This run uses the IHP SG13G2 PDK with a modified .lib file. The gates' delay, capacitance and power values were changed, so the results differ from those of the original IHP SG13G2. The other PDK files (.lef, .gds, wire RC) are unchanged.

`src/rtl/leds_racer_pkg.sv`:
```
`default_nettype none
// ============================================================================
//  Module      : leds_racer_pkg
//  Description : Shared types and constants for the LED racer frame path:
//                sequencer state encoding, pixel width and GRB packing order.
//  Revision    : 1.0 - initial release
// ============================================================================
package leds_racer_pkg;

  localparam int PIXEL_W = 24;
  localparam int CHAN_W  = 8;

  // Sequencer states; explicit 3-bit encoding
  typedef enum logic [2:0] {
    S_IDLE       = 3'd0,
    S_ADDR       = 3'd1,
    S_SETTLE     = 3'd2,
    S_PRESENT    = 3'd3,
    S_LATCH_REQ  = 3'd4,
    S_LATCH_WAIT = 3'd5
  } seq_state_t;

  // Strip wire order: green first (MSB), then red, then blue
  function automatic logic [PIXEL_W-1:0] pack_grb(
    input logic [CHAN_W-1:0] g,
    input logic [CHAN_W-1:0] r,
    input logic [CHAN_W-1:0] b
  );
    return {g, r, b};
  endfunction

endpackage
`default_nettype wire

```
`src/rtl/led_frame_sequencer_refresh_timer.sv`:
```
`default_nettype none
// ============================================================================
//  Module      : refresh_timer
//  Description : Free-running down-counter that forces periodic frame
//                refreshes. Reloads on 'load' or after reaching zero;
//                'expired' is high for the single cycle the count is zero.
//  Revision    : 1.0 - initial release
// ============================================================================
module refresh_timer
  import leds_racer_pkg::*;
#(
  parameter int REFRESH_CLK_COUNT = 833333
) (
  input  logic clk,
  input  logic reset,
  input  logic load,
  output logic expired
);

  localparam int c_CNT_W = (REFRESH_CLK_COUNT > 1) ? $clog2(REFRESH_CLK_COUNT) : 1;
  localparam logic [c_CNT_W-1:0] c_RELOAD = c_CNT_W'(REFRESH_CLK_COUNT - 1);

  logic [c_CNT_W-1:0] r_count;

  assign expired = (r_count == '0);

  // Count down; restart the period on frame start or when the period elapses
  always_ff @(posedge clk or negedge reset) begin
    if (!reset) begin
      r_count <= c_RELOAD;
    end else if (load || expired) begin
      r_count <= c_RELOAD;
    end else begin
      r_count <= r_count - 1'b1;
    end
  end

endmodule
`default_nettype wire

```
`src/rtl/led_frame_sequencer.sv`:
```
`default_nettype none
// ============================================================================
//  Module      : led_frame_sequencer
//  Description : Walks current_led over the strip, captures the core's GRB
//                intensities after a settle latency, hands each pixel to the
//                serializer over valid/ready and requests the strip latch.
//                Frame requests arriving mid-frame coalesce into one extra
//                frame.
//  Revision    : 1.0 - initial release
// ============================================================================
module led_frame_sequencer
  import leds_racer_pkg::*;
#(
  parameter int MAX_POS           = 16,
  parameter int PIX_LATENCY       = 1,
  parameter int REFRESH_CLK_COUNT = 833333
) (
  input  logic                       clk,
  input  logic                       reset,
  input  logic                       update_frame,
  input  logic [CHAN_W-1:0]          led_green_intensity,
  input  logic [CHAN_W-1:0]          led_red_intensity,
  input  logic [CHAN_W-1:0]          led_blue_intensity,
  output logic [$clog2(MAX_POS)-1:0] current_led,
  output logic [PIXEL_W-1:0]         pixel_data,
  output logic                       pixel_valid,
  input  logic                       pixel_ready,
  output logic                       frame_latch,
  input  logic                       latch_done,
  output logic                       frame_busy
);

  localparam int                 c_IDX_W       = $clog2(MAX_POS);
  localparam logic [c_IDX_W-1:0] c_LAST_LED    = c_IDX_W'(MAX_POS - 1);
  localparam bit                 c_NO_SETTLE   = (PIX_LATENCY == 0);
  localparam logic [2:0]         c_SETTLE_INIT = 3'((PIX_LATENCY > 0) ? PIX_LATENCY - 1 : 0);

  seq_state_t           r_state;
  logic [c_IDX_W-1:0]   r_led;
  logic [PIXEL_W-1:0]   r_data;
  logic                 r_valid;
  logic                 r_latch;
  logic                 r_busy;
  logic                 r_pending;
  logic [2:0]           r_settle;

  logic                 w_expired;
  logic                 w_start;
  logic                 w_load;
  logic [PIXEL_W-1:0]   w_pixel;

  assign w_start = update_frame | r_pending | w_expired;
  assign w_load  = (r_state == S_IDLE) && w_start;
  assign w_pixel = pack_grb(led_green_intensity, led_red_intensity, led_blue_intensity);

  refresh_timer #(
    .REFRESH_CLK_COUNT(REFRESH_CLK_COUNT)
  ) u_refresh_timer (
    .clk    (clk),
    .reset  (reset),
    .load   (w_load),
    .expired(w_expired)
  );

  // Frame FSM with index counter, settle counter, capture register and flags
  always_ff @(posedge clk or negedge reset) begin
    if (!reset) begin
      r_state   <= S_IDLE;
      r_led     <= '0;
      r_data    <= '0;
      r_valid   <= 1'b0;
      r_latch   <= 1'b0;
      r_busy    <= 1'b0;
      r_pending <= 1'b0;
      r_settle  <= '0;
    end else begin
      r_latch <= 1'b0;
      // Any request seen while a frame is running folds into one extra frame
      if (r_busy && (update_frame || w_expired)) begin
        r_pending <= 1'b1;
      end
      case (r_state)
        S_IDLE: begin
          if (w_start) begin
            r_led     <= '0;
            r_pending <= 1'b0;
            r_busy    <= 1'b1;
            r_state   <= S_ADDR;
          end
        end
        S_ADDR: begin
          if (c_NO_SETTLE) begin
            r_data  <= w_pixel;
            r_valid <= 1'b1;
            r_state <= S_PRESENT;
          end else begin
            r_settle <= c_SETTLE_INIT;
            r_state  <= S_SETTLE;
          end
        end
        S_SETTLE: begin
          if (r_settle == '0) begin
            r_data  <= w_pixel;
            r_valid <= 1'b1;
            r_state <= S_PRESENT;
          end else begin
            r_settle <= r_settle - 1'b1;
          end
        end
        S_PRESENT: begin
          if (pixel_ready) begin
            r_valid <= 1'b0;
            if (r_led == c_LAST_LED) begin
              r_latch <= 1'b1;
              r_state <= S_LATCH_REQ;
            end else begin
              r_led   <= r_led + 1'b1;
              r_state <= S_ADDR;
            end
          end
        end
        S_LATCH_REQ: begin
          r_state <= S_LATCH_WAIT;
        end
        S_LATCH_WAIT: begin
          if (latch_done) begin
            r_busy  <= 1'b0;
            r_state <= S_IDLE;
          end
        end
        default: begin
          r_valid <= 1'b0;
          r_busy  <= 1'b0;
          r_state <= S_IDLE;
        end
      endcase
    end
  end

  assign current_led = r_led;
  assign pixel_data  = r_data;
  assign pixel_valid = r_valid;
  assign frame_latch = r_latch;
  assign frame_busy  = r_busy;

endmodule
`default_nettype wire

```
`config.mk`:
```
export PLATFORM = ihp-sg13g2
export DESIGN_NAME = led_frame_sequencer
export DESIGN_NICKNAME = d
export VERILOG_FILES = /design/src/rtl/leds_racer_pkg.sv /design/src/rtl/led_frame_sequencer_refresh_timer.sv /design/src/rtl/led_frame_sequencer.sv
export SDC_FILE = /design/constraint.sdc
export NUM_CORES = 1
export LEC_CHECK = 0
export ABC_AREA = 1
export BUFFER_PORTS_ARGS = -buffer_cell sg13g2_buf_4
export CAP_MARGIN = 15
export CORE_MARGIN = 25
export CORE_UTILIZATION = 40
export DETAILED_ROUTE_END_ITERATION = 10
export LIB_FILES = /design/modified/sg13g2_stdcell_typ_1p20V_25C.lib
export PLACE_DENSITY = 0.66
export SLEW_MARGIN = 0
export SYNTH_ARGS = -nofsm -noshare
export SYNTH_HDL_FRONTEND = slang
export SYNTH_SLANG_ARGS = --single-unit
```
`constraint.sdc`:
```
create_clock -name clk -period 1.3 [get_ports clk]
set_input_delay 0.13 -clock clk [delete_from_list [all_inputs] [get_ports clk]]
set_output_delay 0.13 -clock clk [all_outputs]
set_load 0.02 [all_outputs]
```
`ihp-sg13g2_excerpts/config.mk`:
```
# Excerpt of ihp-sg13g2/config.mk
# The design's config.mk overrides what is set with ?=.
export DONT_USE_CELLS += \
sg13g2_lgcp_1 \
sg13g2_sighold \
sg13g2_slgcp_1 \
sg13g2_dfrbp_2
export CORE_MARGIN ?= 17.5
export PLACE_DENSITY ?= 0.65
export MIN_ROUTING_LAYER    ?= Metal2
export MAX_ROUTING_LAYER    ?= Metal5
```
`ihp-sg13g2_excerpts/tech.lef`:
```
# Excerpt of ihp-sg13g2/lef/sg13g2_tech.lef
LAYER Metal2
  TYPE ROUTING ;
  DIRECTION VERTICAL ;
  PITCH 0.48 ;
  WIDTH 0.20 ;
END Metal2
LAYER Metal3
  TYPE ROUTING ;
  DIRECTION HORIZONTAL ;
  PITCH 0.42 ;
  WIDTH 0.20 ;
END Metal3
LAYER Metal4
  TYPE ROUTING ;
  DIRECTION VERTICAL ;
  PITCH 0.48 ;
  WIDTH 0.20 ;
END Metal4
LAYER Metal5
  TYPE ROUTING ;
  DIRECTION HORIZONTAL ;
  PITCH 0.42 ;
  WIDTH 0.20 ;
END Metal5
# Excerpt of ihp-sg13g2/lef/sg13g2_stdcell.lef
SITE CoreSite
  CLASS CORE ;
  SIZE 0.48 BY 3.78 ;
END CoreSite
```
`ihp-sg13g2_excerpts/setRC.tcl`:
```
# Excerpt of ihp-sg13g2/setRC.tcl
# Resistance in kohm and capacitance in pF, per um of wire. Final timing uses extracted values instead.
set_layer_rc -layer Metal2 -resistance 2.53519E-03 -capacitance 1.69121E-04
set_layer_rc -layer Metal3 -resistance 1.54329E-03 -capacitance 1.82832E-04
set_layer_rc -layer Metal4 -resistance 6.31424E-04 -capacitance 1.66454E-04
set_layer_rc -layer Metal5 -resistance 6.84051E-04 -capacitance 8.57431E-05
set_wire_rc -signal -resistance 2.07259E-03 -capacitance 1.73072E-04
set_wire_rc -clock -resistance 2.48603E-03 -capacitance 1.44812E-04
```
`ihp-sg13g2_excerpts/modified/cells.lib`:
```
/* modified .lib (not the original values) */
/* Excerpt of the modified library that the flow read. Cells: for some kinds of gate, the type with
   the most total area after synthesis of run 1. It also covers part of the worst setup path after
   synthesis of run 1. Some of that path's arcs have their delay table, with only the index points
   near the path's slews and loads. Of an arc's conditions, only those that set its delay on the
   path are kept. Further tables are examples, with their first few index points only. Other cells,
   attributes and tables are omitted. */
/* /design/modified/sg13g2_stdcell_typ_1p20V_25C.lib (modified) */
library (sg13g2_stdcell_typ_1p20V_25C) {
  delay_model : table_lookup;
  capacitive_load_unit (1,pf);
  leakage_power_unit : "1pW";
  time_unit : "1ns";
  voltage_unit : "1V";
  input_threshold_pct_fall : 50;
  input_threshold_pct_rise : 50;
  nom_voltage : 1.2;
  output_threshold_pct_fall : 50;
  output_threshold_pct_rise : 50;
  slew_lower_threshold_pct_fall : 20;
  slew_lower_threshold_pct_rise : 20;
  slew_upper_threshold_pct_fall : 80;
  slew_upper_threshold_pct_rise : 80;
  power_lut_template (POWER_7x7ds1) {
    variable_1 : input_transition_time;
    variable_2 : total_output_net_capacitance;
  }
  lu_table_template (TIMING_DELAY_7x7ds1) {
    variable_1 : input_net_transition;
    variable_2 : total_output_net_capacitance;
  }
  power_lut_template (passive_POWER_7x1ds1) {
    variable_1 : input_transition_time;
  }
  cell (sg13g2_a21oi_1) {
    area : 9.072;
    cell_leakage_power : 80.1339;
    pin (Y) {
      direction : "output";
      function : "!((A1*A2)+B1)";
      max_capacitance : 0.3;
    }
    pin (A1) {
      direction : "input";
      capacitance : 0.00262211;
    }
    pin (A2) {
      direction : "input";
      capacitance : 0.00265306;
    }
    pin (B1) {
      direction : "input";
      capacitance : 0.00250411;
    }
  }
  cell (sg13g2_a21oi_2) {
    area : 14.5152;
    pin (Y) {
      direction : "output";
      function : "!((A1*A2)+B1)";
      max_capacitance : 0.6;
      timing () {
        related_pin : "B1";
        timing_sense : negative_unate;
        timing_type : combinational;
        when : "(A1 * !A2)";
        cell_fall (TIMING_DELAY_7x7ds1) {
          index_1 ("0.0186, 0.0966");
          index_2 ("0.001, 0.0468");
          values ( \
            "0.01483, 0.0546933", \
            "0.0292022, 0.0887911" \
          );
        }
      }
    }
    pin (A1) {
      direction : "input";
      capacitance : 0.00505734;
    }
    pin (A2) {
      direction : "input";
      capacitance : 0.00528984;
    }
    pin (B1) {
      direction : "input";
      capacitance : 0.0049069;
    }
  }
  cell (sg13g2_buf_16) {
    area : 45.36;
    pin (X) {
      direction : "output";
      function : "A";
      max_capacitance : 4.8;
      timing () {
        related_pin : "A";
        timing_sense : positive_unate;
        timing_type : combinational;
        cell_rise (TIMING_DELAY_7x7ds1) {
          index_1 ("0.0186, 0.0966");
          index_2 ("0.001, 0.3744");
          values ( \
            "0.0481339, 0.11175", \
            "0.0805046, 0.145147" \
          );
        }
      }
    }
    pin (A) {
      direction : "input";
      capacitance : 0.0117644;
    }
  }
  cell (sg13g2_buf_8) {
    area : 23.5872;
    cell_leakage_power : 443.322;
    pin (X) {
      direction : "output";
      function : "A";
      max_capacitance : 2.4;
    }
    pin (A) {
      direction : "input";
      capacitance : 0.00591039;
    }
  }
  cell (sg13g2_dfrbpq_1) {
    area : 48.9888;
    cell_leakage_power : 479.885;
    pin (Q) {
      direction : "output";
      function : "IQ";
      max_capacitance : 0.3;
      timing () {
        related_pin : "CLK";
        timing_sense : non_unate;
        timing_type : rising_edge;
        cell_fall (TIMING_DELAY_7x7ds1) {
          index_1 ("0.0186, 0.0966");
          index_2 ("0.001, 0.0234");
          values ( \
            "0.0786854, 0.10665", \
            "0.0978659, 0.125895" \
          );
        }
      }
    }
    pin (CLK) {
      direction : "input";
      capacitance : 0.00243732;
      internal_power () {
        rise_power (passive_POWER_7x1ds1) {
          index_1 ("0.0186, 0.0966, 0.174");
          values ( \
            "0.00872697, 0.0084218, 0.00844265" \
          );
        }
      }
    }
    pin (D) {
      direction : "input";
      capacitance : 0.00124927;
    }
    pin (RESET_B) {
      direction : "input";
      capacitance : 0.00447626;
    }
    ff (IQ,IQN) {
      clear : "RESET_B'";
      clocked_on : "CLK";
      next_state : "D";
    }
  }
  cell (sg13g2_inv_1) {
    area : 5.4432;
    cell_leakage_power : 37.1719;
    pin (Y) {
      direction : "output";
      function : "!(A)";
      max_capacitance : 0.3;
    }
    pin (A) {
      direction : "input";
      capacitance : 0.00206456;
    }
  }
  cell (sg13g2_inv_2) {
    area : 7.2576;
    pin (Y) {
      direction : "output";
      function : "!(A)";
      max_capacitance : 0.6;
      timing () {
        related_pin : "A";
        timing_sense : negative_unate;
        timing_type : combinational;
        cell_rise (TIMING_DELAY_7x7ds1) {
          index_1 ("0.0186, 0.0966");
          index_2 ("0.001, 0.0468");
          values ( \
            "0.00929854, 0.0438371", \
            "0.017505, 0.0658923" \
          );
        }
      }
    }
    pin (A) {
      direction : "input";
      capacitance : 0.00408591;
    }
  }
  cell (sg13g2_mux2_1) {
    area : 18.144;
    cell_leakage_power : 221.705;
    pin (X) {
      direction : "output";
      function : "(!S*A0)+(S*A1)";
      max_capacitance : 0.3;
      timing () {
        related_pin : "A0";
        timing_sense : positive_unate;
        timing_type : combinational;
        cell_rise (TIMING_DELAY_7x7ds1) {
          index_1 ("0.0186, 0.0966");
          index_2 ("0.001, 0.0234, 0.039");
          values ( \
            "0.0575442, 0.108982, 0.141314", \
            "0.0834113, 0.135091, 0.167494" \
          );
        }
      }
      internal_power () {
        related_pin : "S";
        rise_power (POWER_7x7ds1) {
          index_1 ("0.0186, 0.0966, 0.174");
          index_2 ("0.001, 0.0234, 0.039");
          values ( \
            "0.0122536, 0.0127674, 0.0128046", \
            "0.0121303, 0.0126181, 0.0126969", \
            "0.0120882, 0.0124804, 0.0125635" \
          );
        }
      }
    }
    pin (A0) {
      direction : "input";
      capacitance : 0.00211322;
    }
    pin (A1) {
      direction : "input";
      capacitance : 0.0021923;
    }
    pin (S) {
      direction : "input";
      capacitance : 0.00383824;
    }
  }
  cell (sg13g2_nand2_1) {
    area : 7.2576;
    cell_leakage_power : 70.6837;
    pin (Y) {
      direction : "output";
      function : "!(A*B)";
      max_capacitance : 0.3;
      internal_power () {
        related_pin : "B";
        rise_power (POWER_7x7ds1) {
          index_1 ("0.0186, 0.0966, 0.174");
          index_2 ("0.001, 0.0234, 0.039");
          values ( \
            "0.00182224, 0.00196007, 0.00193701", \
            "0.00167973, 0.0018329, 0.00183776", \
            "0.00178841, 0.00177529, 0.00180996" \
          );
        }
      }
    }
    pin (A) {
      direction : "input";
      capacitance : 0.00265506;
    }
    pin (B) {
      direction : "input";
      capacitance : 0.00273987;
    }
  }
  cell (sg13g2_nand2_2) {
    area : 10.8864;
    pin (Y) {
      direction : "output";
      function : "!(A*B)";
      max_capacitance : 0.6;
      timing () {
        related_pin : "A";
        timing_sense : negative_unate;
        timing_type : combinational;
        cell_rise (TIMING_DELAY_7x7ds1) {
          index_1 ("0.0186, 0.0966, 0.174");
          index_2 ("0.001, 0.0468, 0.078");
          values ( \
            "0.0106313, 0.0450804, 0.0676343", \
            "0.0202654, 0.067263, 0.0905996", \
            "0.0249204, 0.0847408, 0.11084" \
          );
        }
      }
    }
    pin (A) {
      direction : "input";
      capacitance : 0.00514429;
    }
    pin (B) {
      direction : "input";
      capacitance : 0.00525608;
    }
  }
  cell (sg13g2_nand4_1) {
    area : 10.8864;
    pin (Y) {
      direction : "output";
      function : "!(A*B*C*D)";
      max_capacitance : 0.3;
      timing () {
        related_pin : "A";
        timing_sense : negative_unate;
        timing_type : combinational;
        cell_fall (TIMING_DELAY_7x7ds1) {
          index_1 ("0.0186, 0.0966");
          index_2 ("0.001, 0.0234");
          values ( \
            "0.0297139, 0.122829", \
            "0.0433076, 0.140141" \
          );
        }
      }
    }
    pin (A) {
      direction : "input";
      capacitance : 0.00264135;
    }
    pin (B) {
      direction : "input";
      capacitance : 0.00276951;
    }
    pin (C) {
      direction : "input";
      capacitance : 0.00278674;
    }
    pin (D) {
      direction : "input";
      capacitance : 0.00275939;
    }
  }
  cell (sg13g2_nor2_2) {
    area : 10.8864;
    cell_leakage_power : 101.175;
    pin (Y) {
      direction : "output";
      function : "!(A+B)";
      max_capacitance : 0.3;
      timing () {
        related_pin : "B";
        timing_sense : negative_unate;
        timing_type : combinational;
        cell_rise (TIMING_DELAY_7x7ds1) {
          index_1 ("0.0186, 0.0966, 0.174");
          index_2 ("0.001, 0.0234");
          values ( \
            "0.021432, 0.0685289", \
            "0.0355936, 0.091937", \
            "0.0428807, 0.111513" \
          );
        }
      }
    }
    pin (A) {
      direction : "input";
      capacitance : 0.00487479;
    }
    pin (B) {
      direction : "input";
      capacitance : 0.00470763;
    }
  }
  cell (sg13g2_o21ai_1) {
    area : 9.072;
    cell_leakage_power : 103.845;
    pin (Y) {
      direction : "output";
      function : "!((A1+A2)*B1)";
      max_capacitance : 0.3;
      timing () {
        related_pin : "A1";
        timing_sense : negative_unate;
        timing_type : combinational;
        cell_rise (TIMING_DELAY_7x7ds1) {
          index_1 ("0.0186, 0.0966, 0.174");
          index_2 ("0.001, 0.0234");
          values ( \
            "0.0521364, 0.174429", \
            "0.0743717, 0.199705", \
            "0.0888295, 0.221337" \
          );
        }
      }
    }
    pin (A1) {
      direction : "input";
      capacitance : 0.0030344;
    }
    pin (A2) {
      direction : "input";
      capacitance : 0.00300654;
    }
    pin (B1) {
      direction : "input";
      capacitance : 0.00288867;
    }
  }
  cell (sg13g2_or2_1) {
    area : 9.072;
    cell_leakage_power : 106.852;
    pin (X) {
      direction : "output";
      function : "(A+B)";
      max_capacitance : 0.3;
      timing () {
        related_pin : "A";
        timing_sense : positive_unate;
        timing_type : combinational;
        cell_rise (TIMING_DELAY_7x7ds1) {
          index_1 ("0.0186, 0.0966, 0.174");
          index_2 ("0.001, 0.0234, 0.039");
          values ( \
            "0.0326927, 0.0709578, 0.0961489", \
            "0.0542476, 0.0928162, 0.118038", \
            "0.0681483, 0.107221, 0.132419" \
          );
        }
      }
    }
    pin (A) {
      direction : "input";
      capacitance : 0.00246875;
    }
    pin (B) {
      direction : "input";
      capacitance : 0.00229712;
    }
  }
  cell (sg13g2_xnor2_1) {
    area : 14.5152;
    cell_leakage_power : 120.756;
    pin (Y) {
      direction : "output";
      function : "!(A^B)";
      max_capacitance : 0.3;
      timing () {
        related_pin : "A";
        timing_sense : non_unate;
        timing_type : combinational;
        cell_rise (TIMING_DELAY_7x7ds1) {
          index_1 ("0.0186, 0.0966, 0.174");
          index_2 ("0.001, 0.0234");
          values ( \
            "0.0375333, 0.128626", \
            "0.0565371, 0.150822", \
            "0.0683426, 0.169993" \
          );
        }
      }
    }
    pin (A) {
      direction : "input";
      capacitance : 0.00545314;
    }
    pin (B) {
      direction : "input";
      capacitance : 0.00493566;
    }
  }
}
```
Results with the modified .lib:
Cells and area after synthesis of run 1, for the excerpt's cell types
{"lib_cell": "dfrbpq_1", "count": 58, "total_area_um2": 2841.4}
{"lib_cell": "mux2_1", "count": 24, "total_area_um2": 435.5}
{"lib_cell": "nand2_1", "count": 48, "total_area_um2": 348.4}
{"lib_cell": "inv_1", "count": 31, "total_area_um2": 168.7}
{"lib_cell": "nand4_1", "count": 11, "total_area_um2": 119.8}
{"lib_cell": "o21ai_1", "count": 10, "total_area_um2": 90.7}
{"lib_cell": "nor2_2", "count": 7, "total_area_um2": 76.2}
{"lib_cell": "a21oi_1", "count": 7, "total_area_um2": 63.5}
{"lib_cell": "xnor2_1", "count": 4, "total_area_um2": 58.1}
{"lib_cell": "buf_8", "count": 2, "total_area_um2": 47.2}
{"lib_cell": "buf_16", "count": 1, "total_area_um2": 45.4}
{"lib_cell": "nand2_2", "count": 2, "total_area_um2": 21.8}
{"lib_cell": "a21oi_2", "count": 1, "total_area_um2": 14.5}
{"lib_cell": "or2_1", "count": 1, "total_area_um2": 9.1}
{"lib_cell": "inv_2", "count": 1, "total_area_um2": 7.3}
{"lib_cell": "types not in the excerpt (11)", "count": 50, "total_area_um2": 469.9}
{"lib_cell": "all cells", "count": 258, "total_area_um2": 4817.2}

Cell delays on the worst setup path before layout of run 1
Ideal clock, no wire load.
{"block": "synth_path_start", "kind": "register to register", "launch_clock_arrival_ns": 0.0000}
{"lib_cell": "dfrbpq_1", "pins": "CLK -> Q", "edges": "rise -> fall", "in_slew_ns": 0.0000, "fanout": 3, "load_cap_pF": 0.0183, "arc_delay_ns": 0.0957}
{"lib_cell": "inv_4", "pins": "A -> Y", "edges": "fall -> rise", "in_slew_ns": 0.0326, "fanout": 2, "load_cap_pF": 0.0050, "arc_delay_ns": 0.0117}
{"lib_cell": "nand3_1", "pins": "A -> Y", "edges": "rise -> fall", "in_slew_ns": 0.0081, "fanout": 4, "load_cap_pF": 0.0121, "arc_delay_ns": 0.0557}
{"lib_cell": "nor2_2", "pins": "B -> Y", "edges": "fall -> rise", "in_slew_ns": 0.0630, "fanout": 6, "load_cap_pF": 0.0157, "arc_delay_ns": 0.0639}
{"lib_cell": "nand4_1", "pins": "A -> Y", "edges": "rise -> fall", "in_slew_ns": 0.0605, "fanout": 4, "load_cap_pF": 0.0123, "arc_delay_ns": 0.0849}
{"lib_cell": "inv_2", "pins": "A -> Y", "edges": "fall -> rise", "in_slew_ns": 0.0892, "fanout": 4, "load_cap_pF": 0.0107, "arc_delay_ns": 0.0267}
{"lib_cell": "nand4_1", "pins": "A -> Y", "edges": "rise -> fall", "in_slew_ns": 0.0217, "fanout": 3, "load_cap_pF": 0.0103, "arc_delay_ns": 0.0688}
{"lib_cell": "nand2_1", "pins": "A -> Y", "edges": "fall -> rise", "in_slew_ns": 0.0779, "fanout": 2, "load_cap_pF": 0.0079, "arc_delay_ns": 0.0330}
{"lib_cell": "nand2_2", "pins": "A -> Y", "edges": "rise -> fall", "in_slew_ns": 0.0275, "fanout": 3, "load_cap_pF": 0.0103, "arc_delay_ns": 0.0266}
{"lib_cell": "nand2_2", "pins": "A -> Y", "edges": "fall -> rise", "in_slew_ns": 0.0230, "fanout": 10, "load_cap_pF": 0.0349, "arc_delay_ns": 0.0372}
{"lib_cell": "buf_16", "pins": "A -> X", "edges": "rise -> rise", "in_slew_ns": 0.0474, "fanout": 10, "load_cap_pF": 0.0487, "arc_delay_ns": 0.0683}
{"lib_cell": "a21oi_2", "pins": "B1 -> Y", "edges": "rise -> fall", "in_slew_ns": 0.0235, "fanout": 1, "load_cap_pF": 0.0013, "arc_delay_ns": 0.0160}
{"block": "synth_capture", "arrival_time_ns": 0.5884, "required_ns": 1.2402, "setup_slack_ns": 0.6518}

Results with the modified .lib:
==> results of run 1 <==
-- metal layers --
| layer | track usage | up-vias | routed length [um] |
|---|---|---|---|
| Metal4 | 0 | 0 | 51 |
| Metal3 | 0.0733 | 14 | 3540 |
| Metal2 | 0.121 | 855 | 4780 |
| Metal1 | - | 1086 | - |
| Metal5 | 0 | - | 0 |
-- what timing repair did --
| action | in CTS | in global routing |
|---|---|---|
| setup endpoints to repair | 0 | 0 |
| endpoints found under the hold margin | 1 | 1 |
| hold buffers | 1 | 1 |
-- area by class of cell --
type                       count  area [um2]
fill                         630        5340
sequential                    58        2840
multi-input combinational    160        1660
timing repair buffer          79        1020
clock buffer                  23         479
inverter                      34         198
-- final timing paths --
check,startpoint,endpoint,slack (ns),cells after the start
max,u_refresh_timer.r_count[0],u_refresh_timer.r_count[5],0.45,11
min,reset,u_refresh_timer.r_count[8],0.03,1
min in group clk,led_green_intensity[1],pixel_data[17],0.03,2
min reg2reg,r_settle[2],r_settle[2],0.14,2
max in group asynchronous,reset,pixel_data[19],0.88,3
max reg2reg,u_refresh_timer.r_count[0],u_refresh_timer.r_count[5],0.45,11
-- power by group through the flow --
stage / combinational, mW / sequential (mW) / clock [mW]
3_3_place_gp: 2.05 / 2.74 / 0
5_1_grt: 2.23 / 2.78 / 1.95
4_1_cts: 2.08 / 2.74 / 1.87
2_1_floorplan: 1.06 / 2.94 / 0
3_5_place_dp: 2.08 / 2.74 / 0
6_report: 2.03 / 2.73 / 1.83
-- cells by family after synthesis --
group	synth area share
DFF	0.590
AOI/OAI and AO/OA	0.0429
muxes	0.0904
xor gates and xnor gates	0.0121
and+or+nand+nor	0.199
buffers and inverters	0.0659
-- sequential cells by signal (all words and copies together), names as in the netlist --
| name | count |
|---|---|
| frame_latch | 1 |
| pixel_valid | 1 |
| current_led | 4 |
| frame_busy | 1 |
| r_state | 3 |
| u_refresh_timer.r_count | 20 |
| pixel_data | 24 |
| r_settle | 3 |
| r_pending | 1 |
-- cells in the final DEF (no fill, tap or decap), drive strengths merged --
cell / count
nor2: 15
xnor2: 4
inv: 34
nor4: 1
nor3: 6
nor2b: 5
nand2: 50
mux2: 24
nand3: 15
or2: 1
nand3b: 1
nand2b: 6
o21ai: 10
a21oi: 8
buf: 100
a21o: 3
nand4: 11
dlygate4sd3: 2
dfrbpq: 58
-- per-stage QoR --
| stage | area (um2) | hold slack, ns | power, mW | cells |
|---|---|---|---|---|
| 6_report | 6200 | 0.0264 | 6.60 | 354 |
| 4_1_cts | 6180 | 0.0155 | 6.69 | 353 |
| 3_3_place_gp | 5680 | 0.129 | 4.79 | 329 |
| 3_5_place_dp | 5680 | 0.131 | 4.82 | 329 |
| 2_1_floorplan | 4820 | 0.124 | 4.00 | 258 |
| 5_1_grt | 6200 | 0.000432 | 6.96 | 354 |
==> impl_metrics.py, run 1 <==
metrics = {
    "outcome": {
        "outcome": "finished, violations left",
        "failed_checks": "max-fanout violations",
    },
    "setup_path": {
        "worstPathCellList": "inv_4 -> nand3_1 -> nor2_2 -> nand4_1 -> inv_2 -> nand4_1 -> nand2_1 -> nand2_2 -> nand2_2 -> buf_1 -> nor3_1",
        "required_ns": 1.48,
        "worst-path-max-fanout": 7,
        "cpPeakStageDelay_ns": 0.15,
        "path_buf_inv": 3,
        "worstSetupPathType": "reg2reg",
        "crit_family": "simple AND/OR/NAND/NOR gates",
        "cp.arrival_ns": 1.03,
        "cp-end-kind": "register",
        "start_kind": "register",
        "slowest_stage": "buf_1",
    },
    "floorplan": {
        "start_util": 0.418,
        "die_w_um": 160,
        "coreArea_um2": 11500,
        "dieArea_um2": 25500,
        "rows": 28,
        "taps": 0,
        "chipHeight_um": 160,
        "io_pins": 60,
    },
    "clock_tree": {
        "htreeDepth": 4,
        "cts_tree": "done",
        "cts.sinks": 58,
        "cts_root_buf": "buf_4",
        "clockBufferDepth": 2,
        "cts_made_buffers": 17,
        "path_clk_slew_ns": 0.02,
        "cts_setup_buffers": 0,
        "worstSkewPairLatency_ns": 0.24,
        "cts_resized": 0,
    },
    "sta": {
        "final.period_utilization": 0.654,
        "hold_violations": 0,
        "worst_slew_pin_slew_ns": 0.183,
        "fmax_mhz": 1180,
        "fin_skew_ns": 0.00369,
        "finalMaxSlewViolations": 0,
        "fin_crit_ns": 0.850,
        "final_critical_path_setup_slack_ns": 0.450,
        "fin_setup_tns_ns": 0,
        "maxSlewHeadroom": 0.927,
        "setup_viol": 0,
        "drv_fanout": 1,
        "grt_setup_unrepaired": "no",
    },
    "routing": {
        "firstDrtPassIters": 4,
        "wire_per_inst_um": 23.7,
        "vias": 1955,
        "wirelength_mm": 8.38,
        "drc_errors": 0,
        "postRouteAntennaNets": 0,
        "vias_per_cell": 5.52,
        "drt-initial-drc-count": 71,
    },
    "pwr": {
        "switchingPower_mw": 1.49,
        "sw_frac_of_total": 0.225,
        "p_seq_frac": 0.414,
        "p_comb_frac": 0.308,
        "internal_power_mw": 5.11,
        "ir_drop_v": 0.0124,
        "leakagePower_nw": 322,
        "clockPowerShare": 0.278,
        "power_density_nw_per_um2": 1060,
    },
    "run": {
        "max_cap_violations": 0,
    },
    "synth": {
        "ys.flop_type": "dfrbpq_1",
        "yosysMostFrequentCell": "dfrbpq_1",
        "syn_nets": 287,
        "ys_warn_count": 1,
        "synthDistinctLibCells": 26,
        "yosysTopAreaCell": "dfrbpq_1",
        "seq_area_frac_synth": 0.590,
        "synth.top_cell.area_share": 0.590,
        "synth_area_leaders": "dfrbpq_1 (59%), mux2_1 (9.0%), nand2_1 (7.2%)",
        "syn_inst": 258,
        "synth.avg_cell_area_um2": 18.7,
        "synthesis.area_um2": 4820,
        "ys_ff_latch": 58,
        "synth_commonest_cells": "dfrbpq_1 (58), nand2_1 (48), inv_1 (31)",
    },
    "global_route": {
        "grt_max_degree": 17,
        "grt_first_pass_wirelength_mm": 13.3,
        "track_usage": 0.0472,
        "antenna_found_initial": 0,
        "grt_pass1_vias": 2058,
        "grt_overflow": 0,
    },
    "place": {
        "post-place-ws_ns": 0.437,
        "dp_hpwl_mm": 6.62,
        "place_congestion": 0.490,
        "io_buffers": 59,
    },
    "hold_path": {
        "hold_path_class": "in2async",
    },
    "cells_and_area": {
        "antenna_cells": 0,
        "finish.net_count": 379,
        "area_growth_pct": 28.6,
        "finish.utilization": 0.537,
        "drive_above_1_share": 0.277,
    },
}
No activity file was read; power rests on OpenSTA's default activity.
==> inputs of run 2 (changes only) <==
clock period = 0.8 ns   (was 1.3 ns; I/O delays follow)
Results with the modified .lib:
==> impl_metrics.py, run 2 (synthesis results as in run 1) <==
metrics = {
    "setup_path": {
        "path_buf_inv": 3,
        "rr_startpoint": "u_refresh_timer.r_count[0]",
        "slowest_stage": "dfrbpq_1",
        "required_ns": 0.98,
        "crit_family": "simple AND/OR/NAND/NOR gates",
        "cp.arrival_ns": 0.88,
        "worstSetupPathType": "reg2reg",
        "start_kind": "register",
        "critPathLaunch": "u_refresh_timer.r_count[0]",
        "worst-path-max-fanout": 8,
        "cp-end-kind": "register",
        "worstPathCellList": "inv_4 -> nand3_1 -> nor2_2 -> nand4_1 -> inv_2 -> nand4_1 -> nand2_1 -> nand2_2 -> nand2_2 -> buf_2 -> a21oi_1",
        "cpPeakStageDelay_ns": 0.11,
    },
    "cells_and_area": {
        "area_growth_pct": 38.2,
        "largest_reg_flops": 24,
        "stdcell_count": 385,
        "layout_commonest_cell": "buf_4",
        "regArea_um2": 2840,
        "antenna_cells": 0,
        "final_area_um2": 6660,
        "layout_common_cells": "buf_4 (66), dfrbpq_1 (58), nand2_1 (48)",
        "finish.net_count": 410,
        "multi_input_area_um2": 1660,
        "drive_above_1_share": 0.270,
        "fillCellCount": 581,
    },
    "sta": {
        "maxSlewHeadroom": 0.939,
        "final.period_utilization": 0.877,
        "whs_ns": 0.0235,
        "fmax_mhz": 1430,
        "setup_viol": 0,
        "worst_slew_pin_slew_ns": 0.153,
        "drv_fanout": 1,
        "hold_violations": 0,
        "fin_skew_ns": 0.00391,
        "finalMaxSlewViolations": 0,
        "grt_setup_unrepaired": "no",
        "fin_setup_tns_ns": 0,
        "fin_crit_ns": 0.701,
    },
    "pwr": {
        "clockPowerShare": 0.271,
        "leakagePower_nw": 305,
        "power_density_nw_per_um2": 1640,
        "sw_frac_of_total": 0.228,
        "p_total_mw": 10.9,
        "p_seq_frac": 0.407,
        "ir_drop_v": 0.0127,
        "p_comb_frac": 0.321,
        "internal_power_mw": 8.44,
        "switchingPower_mw": 2.49,
    },
    "global_route": {
        "use_metal2": 0.134,
        "grt_busiest_layer": "Metal2",
        "use_metal3": 0.0713,
        "gr-usage-metal4": 0,
        "grt_first_pass_wirelength_mm": 14.1,
        "grt_pass1_vias": 2161,
        "antenna_found_initial": 0,
        "grt_overflow": 0,
        "track_usage": 0.0496,
        "grt_max_degree": 17,
    },
    "place": {
        "place_congestion": 0.487,
        "dp_hpwl_mm": 6.81,
        "placedCellCount": 335,
        "io_buffers": 59,
        "dpl-instance-area_um2": 5740,
    },
    "hold_path": {
        "hold_path_class": "in2reg",
        "hp-start": "update_frame",
    },
    "clock_tree": {
        "htreeDepth": 4,
        "cts_made_buffers": 17,
        "clockBufferDepth": 2,
        "cts_setup_buffers": 0,
        "path_clk_slew_ns": 0.02,
        "cts_root_buf": "buf_4",
        "cts_tree": "done",
        "cts_resized": 0,
        "cts.sinks": 58,
        "worstSkewPairLatency_ns": 0.24,
    },
    "outcome": {
        "failed_checks": "max-fanout violations",
        "outcome": "finished, violations left",
    },
    "routing": {
        "vias_per_cell": 5.27,
        "wire_per_inst_um": 23.3,
        "firstDrtPassIters": 4,
        "vias": 2030,
        "wirelength_mm": 8.97,
        "postRouteAntennaNets": 0,
        "drc_errors": 0,
        "drt-initial-drc-count": 112,
    },
    "floorplan": {
        "coreArea_um2": 11500,
        "die_w_um": 160,
        "start_util": 0.418,
        "io_pins": 60,
        "chipHeight_um": 160,
        "rows": 28,
        "dieArea_um2": 25500,
        "taps": 0,
    },
    "run": {
        "max_cap_violations": 0,
    },
}
run 2: final cells by class:
class,count,area share
clock buffers,23,0.0719
inverters,34,0.0297
multi-input cells,160,0.249
flip-flops and latches,58,0.427
repair buffers,110,0.223
run 2: power by group through the flow:
stage | logic [mW] | registers [mW] | clock network, mW
after floorplan | 1.73 | 4.78 | 0
after global placement | 3.40 | 4.45 | 0
after CTS | 3.56 | 4.46 | 3.02
final | 3.51 | 4.45 | 2.97
after global routing | 3.82 | 4.55 | 3.13
after detailed placement | 3.43 | 4.48 | 0
run 2: tightest hold or removal path, stage by stage:
cell and delay (ns):
buf_4 0.05, nor2_1 0.03, nand2_1 0.03, nand3_1 0.03, inv_1 0.01
run 2: per-stage QoR:
step | util | worst slack, ns
final | 0.577 | 0.0986
after CTS | 0.577 | 0.0904
after global routing | 0.577 | 0.0172
after global placement | 0.498 | 0.122
after detailed placement | 0.498 | 0.0962
after floorplan | - | 0.152
run 2: worst paths after layout:
check,to,slack (ns),cells after the start
min reg2reg,pixel_valid,0.14,2
max reg2reg,u_refresh_timer.r_count[3],0.1,11
min in group asynchronous,r_state[2],0.30,2
max,u_refresh_timer.r_count[3],0.1,11
min,r_pending,0.02,5
max in group asynchronous,r_pending,0.21,4
run 2: what timing repair did:
item,CTS,global route
setup endpoints to repair,0,0
endpoints found under the hold margin,28,0
hold buffers,27,0
run 2: per-layer routing:
metal | up-vias | wire, um
Metal2 | 864 | 5330
Metal1 | 1147 | -
Metal5 | - | 6
Metal4 | 3 | 131
Metal3 | 16 | 3500
==> inputs of run 3 (changes only) <==
clock period = 0.9 ns   (was 0.8 ns; I/O delays follow)
Results with the modified .lib:
==> impl_metrics.py, run 3 (synthesis results as in run 1) <==
metrics = {
    "pwr": {
        "p_seq_frac": 0.409,
        "ir_drop_v": 0.0166,
        "internal_power_mw": 7.48,
        "sw_frac_of_total": 0.225,
        "leakagePower_nw": 303,
        "switchingPower_mw": 2.18,
        "clockPowerShare": 0.273,
        "power_density_nw_per_um2": 1460,
        "p_comb_frac": 0.318,
        "p_total_mw": 9.65,
    },
    "routing": {
        "detailroute.wirelength.metal3_mm": 3.71,
        "wire_per_inst_um": 23.4,
        "drt-initial-drc-count": 123,
        "vias_per_cell": 5.52,
        "vias": 2098,
        "wirelength_mm": 8.88,
        "wl_metal2_mm": 5.05,
        "firstDrtPassIters": 4,
        "postRouteAntennaNets": 0,
        "drc_errors": 0,
        "wl_metal4_um": 125,
    },
    "cells_and_area": {
        "layout_common_cells": "buf_4 (66), dfrbpq_1 (58), nand2_1 (48)",
        "finish.net_count": 405,
        "layout_commonest_cell": "buf_4",
        "drive_above_1_share": 0.274,
        "regArea_um2": 2840,
        "multi_input_area_um2": 1660,
        "fillCellCount": 608,
        "antenna_cells": 0,
        "largest_reg_flops": 24,
        "finish.utilization": 0.574,
        "area_growth_pct": 37.5,
    },
    "clock_tree": {
        "clockBufferDepth": 2,
        "cts_made_buffers": 17,
        "htreeDepth": 4,
        "cts_root_buf": "buf_4",
        "path_clk_slew_ns": 0.02,
        "cts_tree": "done",
        "worstSkewPairLatency_ns": 0.24,
        "cts.sinks": 58,
    },
    "setup_path": {
        "cp.arrival_ns": 0.95,
        "slowest_stage": "buf_1",
        "worstPathCellList": "inv_4 -> nand3_1 -> nor2_2 -> nand4_1 -> inv_2 -> nand4_1 -> nand2_1 -> nand2_2 -> nand2_2 -> buf_1 -> a21oi_1",
        "start_kind": "register",
        "required_ns": 1.08,
        "cpPeakStageDelay_ns": 0.13,
        "worstSetupPathType": "reg2reg",
        "worst-path-max-fanout": 6,
        "r2r_setup_slack_ns": 0.13,
        "cp-end-kind": "register",
    },
    "outcome": {
        "failed_checks": "max-fanout violations",
        "outcome": "finished, violations left",
    },
    "floorplan": {
        "chipHeight_um": 160,
        "die_w_um": 160,
        "start_util": 0.418,
        "io_pins": 60,
        "dieArea_um2": 25500,
        "rows": 28,
        "coreArea_um2": 11500,
        "taps": 0,
    },
    "hold_path": {
        "hold_path_class": "in2reg",
    },
    "sta": {
        "finalMaxSlewViolations": 0,
        "worst_slew_pin_slew_ns": 0.177,
        "drv_fanout": 1,
        "final_critical_path_setup_slack_ns": 0.130,
        "setup_viol": 0,
        "hold_violations": 0,
        "maxSlewHeadroom": 0.929,
        "fmax_mhz": 1300,
        "grt_setup_unrepaired": "no",
        "final.period_utilization": 0.855,
        "fin_crit_ns": 0.770,
        "fin_skew_ns": 0.00270,
        "fin_setup_tns_ns": 0,
    },
    "place": {
        "place_congestion": 0.497,
        "io_buffers": 59,
        "dp_hpwl_mm": 6.89,
        "post-place-ws_ns": 0.138,
    },
    "global_route": {
        "grt_max_degree": 17,
        "grt_pass1_vias": 2236,
        "grt_overflow": 0,
        "antenna_found_initial": 0,
        "grt_first_pass_wirelength_mm": 14.4,
        "track_usage": 0.0508,
    },
    "run": {
        "max_cap_violations": 0,
    },
}
-- run 3: cell count changes in the layout (fill, tap and decap cells not counted) --
cell / previous run / this run
buf_1: 18 / 13
-- run 3: worst paths after layout --
path / from / to / cells after the start
worst max-delay path: u_refresh_timer.r_count[0] / u_refresh_timer.r_count[16] / 11
worst min-delay path: update_frame / r_pending / 5
worst max register to register: u_refresh_timer.r_count[0] / u_refresh_timer.r_count[16] / 11
worst min register to register: r_settle[2] / r_settle[2] / 2
max in group asynchronous: reset / pixel_data[13] / 4
min in group asynchronous: reset / u_refresh_timer.r_count[11] / 2
-- run 3: area by class of cell --
class,count,share of cell area
inverters,34,0.0299
repair buffers,105,0.218
multi-input cells,160,0.250
clock buffers,23,0.0723
flip-flops and latches,58,0.429
-- run 3: layer usage --
layer | share of wire | up-vias | GRT usage
Metal4 | 0.014 | 0 | 0
Metal2 | 0.57 | 934 | 0.133
Metal1 | - | 1131 | -
Metal3 | 0.42 | 33 | 0.0767
Metal5 | 0 | - | 0
-- run 3: power groups by stage --
| stage | Clock [mW] | Combinational (mW) | Sequential [mW] |
|---|---|---|---|
| after floorplan | 0 | 1.53 | 4.25 |
| after CTS | 2.68 | 3.13 | 3.96 |
| after global routing | 2.81 | 3.35 | 4.03 |
| final | 2.63 | 3.07 | 3.95 |
| after detailed placement | 0 | 3.02 | 3.97 |
| after global placement | 0 | 2.98 | 3.96 |
-- run 3: worst max-delay path: cells and delay by family, from the launching register on --
| family | cells | cell delay (ns) |
|---|---|---|
| AND/OR/NAND/NOR | 7 | 0.39 |
| buffers and inverters | 3 | 0.17 |
| flip-flops | 1 | 0.10 |
| AO/OA/AOI/OAI | 1 | 0.04 |
-- run 3: repair_timing --
item	in CTS	in global routing
resized for setup	0	0
hold buffers	27	0
endpoints found under the setup margin	0	0
setup buffers	0	0
hold endpoints to repair	29	0
-- run 3: stage by stage --
stage,instance area (um2),std cells,hold slack (ns)
after floorplan,4820,258,0.124
after CTS,6620,380,0.0189
after detailed placement,5700,330,0.131
after global placement,5700,330,0.129
after global routing,6620,380,0.0187
final,6620,380,0.0302
